[config.mk]
export PLATFORM = ihp-sg13g2
export DESIGN_NAME = uart_rx_axis
export DESIGN_NICKNAME = d
export VERILOG_FILES = /design/src/rtl/uart_rx_axis.sv
export SDC_FILE = /design/constraint.sdc
export NUM_CORES = 1
export LEC_CHECK = 0
export BUFFER_PORTS_ARGS = -buffer_cell sg13g2_buf_2
export CAP_MARGIN = 20
export CORE_ASPECT_RATIO = 0.7
export CORE_UTILIZATION = 30
export CTS_CLUSTER_SIZE = 7
export DETAILED_ROUTE_END_ITERATION = 16
export PLACE_DENSITY = 0.51
export SKIP_LAST_GASP = 1
export SLEW_MARGIN = 20
export SYNTH_ARGS = -nofsm -noshare
export SYNTH_HDL_FRONTEND = slang
export SYNTH_SLANG_ARGS = --single-unit
[constraint.sdc]
create_clock -name clk_i -period 2.4 [get_ports clk_i]
set_clock_uncertainty 0.15 [all_clocks]
set_input_delay 0.12 -clock clk_i [delete_from_list [all_inputs] [get_ports clk_i]]
set_output_delay 0.12 -clock clk_i [all_outputs]
set_load 0.05 [all_outputs]
[src/rtl/uart_rx_axis.sv]
// 8N1 UART receiver: synchronises rx_i, samples each bit at mid-bit and
// presents each received byte on an AXI-Stream master with error/overrun pulses.
module uart_rx_axis #(
  parameter int unsigned CLKS_PER_BIT = 280
) (
  input  logic       clk_i,
  input  logic       rst_ni,
  input  logic       rx_i,
  output logic [7:0] m_axis_tdata_o,
  output logic       m_axis_tvalid_o,
  input  logic       m_axis_tready_i,
  output logic       frame_err_o,
  output logic       overrun_o
);

  localparam int unsigned TW = $clog2(CLKS_PER_BIT);
  localparam logic [TW-1:0] HALF_M1 = TW'(CLKS_PER_BIT / 2 - 1);
  localparam logic [TW-1:0] FULL_M1 = TW'(CLKS_PER_BIT - 1);

  typedef enum logic [1:0] {
    S_IDLE,
    S_START,
    S_DATA,
    S_STOP
  } state_e;

  logic [1:0]    r_rst_sync;
  logic          w_rst_n;
  logic [1:0]    r_sync;
  logic          w_rx_s;

  state_e        r_state,     w_state_d;
  logic [TW-1:0] r_timer,     w_timer_d;
  logic [2:0]    r_idx,       w_idx_d;
  logic [7:0]    r_shreg,     w_shreg_d;
  logic          r_armed,     w_armed_d;
  logic [7:0]    r_tdata,     w_tdata_d;
  logic          r_tvalid,    w_tvalid_d;
  logic          r_frame_err, w_frame_err_d;
  logic          r_overrun,   w_overrun_d;

  // Reset: asserts asynchronously, releases on a clock edge
  always_ff @(posedge clk_i or negedge rst_ni) begin
    if (!rst_ni) begin
      r_rst_sync <= 2'b00;
    end else begin
      r_rst_sync <= {r_rst_sync[0], 1'b1};
    end
  end

  assign w_rst_n = r_rst_sync[1];

  // Two-flop synchroniser on the asynchronous line; idle level is high
  always_ff @(posedge clk_i or negedge w_rst_n) begin
    if (!w_rst_n) begin
      r_sync <= 2'b11;
    end else begin
      r_sync <= {r_sync[0], rx_i};
    end
  end

  assign w_rx_s = r_sync[1];

  // State register and all registered outputs
  always_ff @(posedge clk_i or negedge w_rst_n) begin
    if (!w_rst_n) begin
      r_state     <= S_IDLE;
      r_timer     <= '0;
      r_idx       <= '0;
      r_shreg     <= '0;
      r_armed     <= 1'b1;
      r_tdata     <= '0;
      r_tvalid    <= 1'b0;
      r_frame_err <= 1'b0;
      r_overrun   <= 1'b0;
    end else begin
      r_state     <= w_state_d;
      r_timer     <= w_timer_d;
      r_idx       <= w_idx_d;
      r_shreg     <= w_shreg_d;
      r_armed     <= w_armed_d;
      r_tdata     <= w_tdata_d;
      r_tvalid    <= w_tvalid_d;
      r_frame_err <= w_frame_err_d;
      r_overrun   <= w_overrun_d;
    end
  end

  // Next-state, bit timing, deserialisation and stream handshake
  always_comb begin
    w_state_d     = r_state;
    w_timer_d     = r_timer;
    w_idx_d       = r_idx;
    w_shreg_d     = r_shreg;
    w_armed_d     = r_armed;
    w_tdata_d     = r_tdata;
    w_tvalid_d    = r_tvalid && !m_axis_tready_i;
    w_frame_err_d = 1'b0;
    w_overrun_d   = 1'b0;

    case (r_state)
      S_IDLE: begin
        w_timer_d = '0;
        if (w_rx_s) begin
          w_armed_d = 1'b1;
        end else if (r_armed) begin
          w_state_d = S_START;
        end
      end

      S_START: begin
        if (r_timer == HALF_M1) begin
          w_timer_d = '0;
          if (!w_rx_s) begin
            w_state_d = S_DATA;
            w_idx_d   = '0;
          end else begin
            w_state_d = S_IDLE;
          end
        end else begin
          w_timer_d = r_timer + TW'(1);
        end
      end

      S_DATA: begin
        if (r_timer == FULL_M1) begin
          w_timer_d          = '0;
          w_shreg_d[r_idx]   = w_rx_s;
          if (r_idx == 3'd7) begin
            w_state_d = S_STOP;
          end else begin
            w_idx_d = r_idx + 3'd1;
          end
        end else begin
          w_timer_d = r_timer + TW'(1);
        end
      end

      S_STOP: begin
        if (r_timer == FULL_M1) begin
          w_timer_d = '0;
          w_state_d = S_IDLE;
          if (w_rx_s) begin
            // A byte may replace one that is being accepted this same cycle
            if (!r_tvalid || m_axis_tready_i) begin
              w_tdata_d  = r_shreg;
              w_tvalid_d = 1'b1;
            end else begin
              w_overrun_d = 1'b1;
            end
          end else begin
            w_frame_err_d = 1'b1;
            w_armed_d     = 1'b0;
          end
        end else begin
          w_timer_d = r_timer + TW'(1);
        end
      end

      default: begin
        w_state_d = S_IDLE;
        w_timer_d = '0;
      end
    endcase
  end

  assign m_axis_tdata_o  = r_tdata;
  assign m_axis_tvalid_o = r_tvalid;
  assign frame_err_o     = r_frame_err;
  assign overrun_o       = r_overrun;

endmodule

==> results_dict.tcl, run 1 <==
set metrics [dict create \
    status "completed" \
    design.portCount 15 \
    swShare 0.165 \
    totalNegativeSetupSlack_ps 0 \
    dp_hpwl_mm 3.51 \
    antenna_violations_before_repair 0 \
    rows 22 \
    max-clock-path-buffers 2 \
    hold_buffers 3 \
    routed_wire_length_per_instance_um 25.3 \
    syn_area_per_cell_um2 20.6 \
    crit_path_max_fo 8 \
    critical-path-top-delay-family "simple AND/OR/NAND/NOR gates" \
    post_cts.resized_instances 0 \
    cts_sinks 38 \
    synthToLayoutAreaGrowth_pct 8.88 \
    ys_seq_area_frac 0.584 \
    transition_at_the_pin_with_the_smallest_max_transition_slack_ps 499 \
    synth_comb_area_leader "simple AND/OR/NAND/NOR gates" \
    most_frequent_cell_after_synthesis "sg13g2_dfrbpq_1" \
    switching_power_summed_over_all_nets_uw 214 \
    critical_path_required_ps 2360 \
    synth-warning-count 1 \
    startpoint_type "flop" \
    worst_path_cell_chain "nor4_2 > and3_2 > nand3_1 > mux2_1" \
    multi_input_comb_area_um2 1160 \
    place_congestion 0.454 \
    synth-simple-area-share 0.195 \
    rrSetupSlack_ps 810 \
    grt_pass1_wl_mm 7.77 \
    drt_drc_violations_left 0 \
    finalHoldViolCount 0 \
    netlist_top_cells_count "sg13g2_dfrbpq_1 (38), sg13g2_mux2_1 (16), sg13g2_nor2_1 (13)" \
    synth_xor_area_frac 0.0319 \
    final_slew_violations 0 \
    clk_root_buffer_cell "sg13g2_buf_4" \
    synth_cell_types 30 \
    die_y_um 121 \
    pwr_density_cell_nw_per_um2 373 \
    die_w_um 158 \
    route.vias.total 1187 \
    clock_power_share 0.218 \
    synth.top_cells.by_area "sg13g2_dfrbpq_1 (58%), sg13g2_mux2_1 (9.1%), sg13g2_nor2_1 (3.0%), sg13g2_nand3_1 (2.3%), sg13g2_nor3_1 (2.3%)" \
    fin_crit_sh 0.662 \
    pins_over_their_fanout_limit 0 \
    crit_path_class "flop to flop" \
    post-route-worst-setup-slack_ps 812 \
    drt_first_pass_iters 4 \
    io_buffer_count 14 \
    tap_cells 0 \
    combPwrFrac 0.069 \
    tritoncts_clock_tree "done" \
    finalSetupViolCount 0 \
    final_layout_size_suffix_gt1_frac 0.144 \
    clk_latency_ps 230 \
    ys_ff_latch 38 \
    slew_margin_rel 0.801 \
    vdd.ir_drop.worst_v 0.00305 \
    fp.dieArea_um2 19200 \
    postSynthCellCount 155 \
    cellInternalPower_uw 1080 \
    worst_setup_timing_slack_at_the_placement_stage_ps 797 \
    area.sequential_um2 1860 \
    fillerInstances 671 \
    finish.net_count 191 \
    leakagePower_uw 0.433 \
    totalWireLength_mm 4.73 \
    clk_pin_slew_worst_paths_ps 40 \
    initial_utilization 0.312 \
    vias_per_cell 6.35 \
    worst_ep_arrival_time_ps 1550 \
    power_frac_seq 0.713 \
    overflow 0 \
    synthesized_net_count 159 \
    worstPathBufferInverterCount 0 \
    dr.first_iter.drc_count 72 \
    crit_slowest_cell "sg13g2_nand3_1" \
    first_global_vias 1289 \
    antenna_cells_inserted 0 \
    max_cap_violations 0 \
    yosys_most_used_dff "sg13g2_dfrbpq_1" \
    post-cts-setup-buffer-count 0 \
    synth.cell_area_um2 3190 \
    compound_gate_portion_of_the_synthesized_area 0.0455 \
    synth.area.mux_share 0.0911 \
    worst_path_max_stage_delay_ps 420 \
    setup.worst_path.end_class "flop" \
    fmax_mhz 630 \
    finalCriticalPeriod_ps 1590 \
    track_usage 0.0378 \
    coreArea_um2 10200 \
    rsz0062_at_grt "false" \
    yosys.area.top_type_share 0.584 \
    h-tree-depth 3 \
    final_antenna_net_count 0 \
    hold_path_class "flop to flop" \
    synth_largest_area_cell "sg13g2_dfrbpq_1" \
    cts-buffers-inserted 9 \
    grt_start_max_net_pins 9 \
]
per-layer routing:
metal	vias up	routed length, um	track usage
Metal4	0	55	0
Metal3	15	2390	0.0714
Metal1	634	-	-
Metal2	538	2280	0.0807
Metal5	-	0	0
layout make-up:
class | count | share of cell area
flip-flops and latches | 38 | 0.536
multi-input cells | 101 | 0.334
repair buffers | 30 | 0.0779
clock buffers | 9 | 0.0376
inverters | 6 | 0.00941
clock inverters | 2 | 0.00314
tie cells | 1 | 0.00209
state kept, by name, indices dropped and copies added (netlist names):
name             flops
frame_err_o          1
m_axis_tdata_o       8
m_axis_tvalid_o      1
overrun_o            1
r_armed              1
r_idx                3
r_rst_sync           2
r_shreg              8
r_state              2
r_sync               2
r_timer              9
cell usage in the layout (no fill, tap or decap), types with 2 or more instances in the layout:
master                count
sg13g2_dfrbpq_1          38
sg13g2_mux2_1            16
sg13g2_buf_2             14
sg13g2_nor2_1            13
sg13g2_buf_1             13
sg13g2_buf_4              9
sg13g2_inv_1              8
sg13g2_nor3_1             8
sg13g2_nand3_1            8
sg13g2_o21ai_1            8
sg13g2_and2_1             5
sg13g2_nor2b_1            4
sg13g2_nand4_1            4
sg13g2_a21oi_1            4
sg13g2_and4_1             4
sg13g2_nand2b_1           4
sg13g2_xor2_1             4
sg13g2_xnor2_1            3
sg13g2_nand2_1            3
sg13g2_dlygate4sd3_1      3
sg13g2_nor4_2             2
sg13g2_nand3b_1           2
sg13g2_a22oi_1            2
sg13g2_or2_1              2
stage by stage:
stage	hold WS (ps)	instance area (um^2)	utilization	instances	power [uW]
CTS	48.8	3470	0.340	187	1300
finish	47.9	3470	0.340	187	1290
detailed placement	38.0	3280	0.321	173	1020
floorplan	20.8	3190	-	155	1020
global placement	37.0	3280	0.321	173	1020
global route	54.7	3470	0.340	187	1350
power groups by stage:
stage	clock, uW	combinational (uW)	sequential, uW
3_5_place_dp	0	85.7	932
4_1_cts	293	89.6	921
3_3_place_gp	0	84.0	931
5_1_grt	319	102	925
2_1_floorplan	0	86.9	930
6_report	283	89.1	922
logic make-up after synthesis:
group / Yosys count
buffers and inverters: 15
other: 1
XOR/XNOR: 7
AND/OR/NAND/NOR: 63
AO/OA/AOI/OAI: 15
flip-flops: 38
multiplexers: 16
final timing paths:
check,startpoint,to,depth (start not counted)
min reg2reg,r_rst_sync[0],r_rst_sync[1],0
max reg2reg,r_timer[6],m_axis_tdata_o[5],4
min,r_rst_sync[0],r_rst_sync[1],0
max in group asynchronous,r_rst_sync[1],r_state[1],2
min in group asynchronous,rst_ni,r_rst_sync[0],2
max,r_timer[6],m_axis_tdata_o[5],4
Power figures use the tool's default switching activity.
==> run 2: changes to the inputs <==
--- a/config.mk
+++ b/config.mk
@@ -11,7 +11,7 @@
 export CORE_UTILIZATION = 30
 export CTS_CLUSTER_SIZE = 7
 export DETAILED_ROUTE_END_ITERATION = 16
-export PLACE_DENSITY = 0.51
+export PLACE_DENSITY = 0.52
 export SKIP_LAST_GASP = 1
 export SLEW_MARGIN = 20
 export SYNTH_ARGS = -nofsm -noshare
==> constraint.sdc (replaced) <==
create_clock -name clk_i -period 1.35 [get_ports clk_i]
set_clock_uncertainty 0.15 [all_clocks]
set_input_delay 0.0675 -clock clk_i [delete_from_list [all_inputs] [get_ports clk_i]]
set_output_delay 0.0675 -clock clk_i [all_outputs]
set_load 0.05 [all_outputs]
==> results_dict.tcl, run 2 (same netlist as run 1, synthesis figures left out) <==
set metrics [dict create \
    fp.dieArea_um2 19200 \
    worst_path_cell_chain "and4_1 > buf_2 > nand4_1 > xor2_1 > nor3_1" \
    clk_pin_slew_worst_paths_ps 40 \
    worst_ep_arrival_time_ps 1220 \
    clk_root_buffer_cell "sg13g2_buf_4" \
    io_buffer_count 14 \
    layout_commonest_cell "sg13g2_dfrbpq_1" \
    die_w_um 158 \
    total_routed_wire_length_on_the_metal2_layer_mm 2.32 \
    slew_margin_rel 0.878 \
    finalSetupViolCount 0 \
    antenna_cells_inserted 0 \
    fillerInstances 653 \
    antenna_violations_before_repair 0 \
    leakagePower_uw 0.432 \
    h-tree-depth 3 \
    synthToLayoutAreaGrowth_pct 12.3 \
    place_congestion 0.447 \
    grt_start_max_net_pins 9 \
    multi_input_comb_area_um2 1190 \
    cts_sinks 38 \
    grt_pass1_wl_mm 7.76 \
    route.vias.total 1211 \
    drt_first_pass_iters 4 \
    rrSetupSlack_ps 80 \
    transition_at_the_pin_with_the_smallest_max_transition_slack_ps 307 \
    vias_per_cell 6.21 \
    finalHoldViolCount 0 \
    worst_setup_timing_slack_at_the_placement_stage_ps 34.9 \
    first_global_vias 1333 \
    hold_path_class "flop to flop" \
    final_layout_size_suffix_gt1_frac 0.190 \
    overflow 0 \
    final_design_area_no_fill_um2 3580 \
    area.sequential_um2 1860 \
    setup.worst_path.end_class "flop" \
    worst_path_max_stage_delay_ps 240 \
    totalWireLength_mm 4.70 \
    die_y_um 121 \
    largest_register_ffs 9 \
    track_usage 0.0373 \
    drt_drc_violations_left 0 \
    fmax_mhz 786 \
    startpoint_type "flop" \
    vdd.ir_drop.worst_v 0.00693 \
    status "completed" \
    design.portCount 15 \
    placedInstanceArea_um2 3330 \
    dp_hpwl_mm 3.40 \
    finish.net_count 199 \
    crit_slowest_cell "sg13g2_and4_1" \
    clk_latency_ps 230 \
    final_antenna_net_count 0 \
    finalCriticalPeriod_ps 1270 \
    crit_path_class "flop to flop" \
    max_cap_violations 0 \
    post-route-worst-setup-slack_ps 77.3 \
    rsz0062_at_grt "true" \
    tap_cells 0 \
    critical-path-top-delay-family "simple AND/OR/NAND/NOR gates" \
    critical_path_required_ps 1300 \
    detailroute.wirelength.metal3_mm 2.36 \
    max-clock-path-buffers 2 \
    mostFrequentLayoutCells "sg13g2_dfrbpq_1 (37), sg13g2_buf_1 (17), sg13g2_mux2_1 (16), sg13g2_buf_2 (16), sg13g2_nor2_1 (12)" \
    dr.first_iter.drc_count 66 \
    initial_utilization 0.312 \
    pins_over_their_fanout_limit 0 \
    rows 22 \
    routed_wire_length_per_instance_um 24.1 \
    tritoncts_clock_tree "done" \
    detail_route_metal4_wl_um 9 \
    regMostFlops "r_timer" \
    pwr_density_cell_nw_per_um2 644 \
    cts-buffers-inserted 9 \
    final_slew_violations 0 \
    fin_crit_sh 0.943 \
    crit_path_max_fo 6 \
    worstPathBufferInverterCount 1 \
    coreArea_um2 10200 \
]
## run 2: worst reg2reg max path, stage delays in order (launching register included)
cell,delay (ps)
sg13g2_dfrbpq_1,230
sg13g2_and4_1,240
sg13g2_buf_2,140
sg13g2_nand4_1,170
sg13g2_xor2_1,140
sg13g2_nor3_1,80
## run 2: report_power, final
part	total [uW]	internal, uW	switching [uW]
logic	172	80.5	91.2
clock network	501	248	252
registers	1630	1600	33.5
## run 2: area by class of cell
| cell class | count | share of cell area |
|---|---|---|
| clock buffer | 9 | 0.0365 |
| clock inverter | 2 | 0.00304 |
| inverter | 6 | 0.00912 |
| multi-input combinational | 101 | 0.332 |
| sequential | 38 | 0.521 |
| tie | 1 | 0.00203 |
| timing repair buffer | 38 | 0.0968 |
## run 2: what timing repair did
item | in CTS | in global routing
setup buffers | 0 | 3
setup endpoints to repair | 0 | 25
hold buffers | 3 | 0
endpoints found under the hold margin | 5 | 0
gates resized for setup | 0 | 9
## run 2: final timing paths
kind,start,end,cells after the start
hold / removal,r_rst_sync[0],r_rst_sync[1],0
setup / recovery,r_timer[4],r_timer[8],5
setup reg to reg,r_timer[4],r_timer[8],5
min in group asynchronous,rst_ni,r_rst_sync[0],2
hold reg to reg,r_rst_sync[0],r_rst_sync[1],0
max in group asynchronous,r_rst_sync[1],m_axis_tdata_o[6],1
## run 2: routing by layer
metal,GRT usage,vias up,share of wire
Metal1,-,648,-
Metal2,0.0867,559,0.49
Metal3,0.0647,4,0.50
Metal4,0,0,0.0019
Metal5,0,-,0
## run 2: through the flow
step | TNS (ps) | utilization | power [uW] | cells | hold WS, ps
final | 0 | 0.350 | 2300 | 195 | 45.0
after global routing | -82.9 | 0.350 | 2400 | 195 | 51.1
after CTS | 0 | 0.344 | 2310 | 192 | 45.6
after detailed placement | 0 | 0.325 | 1810 | 178 | 28.0
after global placement | 0 | 0.325 | 1810 | 178 | 25.1
after floorplan | 0 | - | 1810 | 155 | -31.7
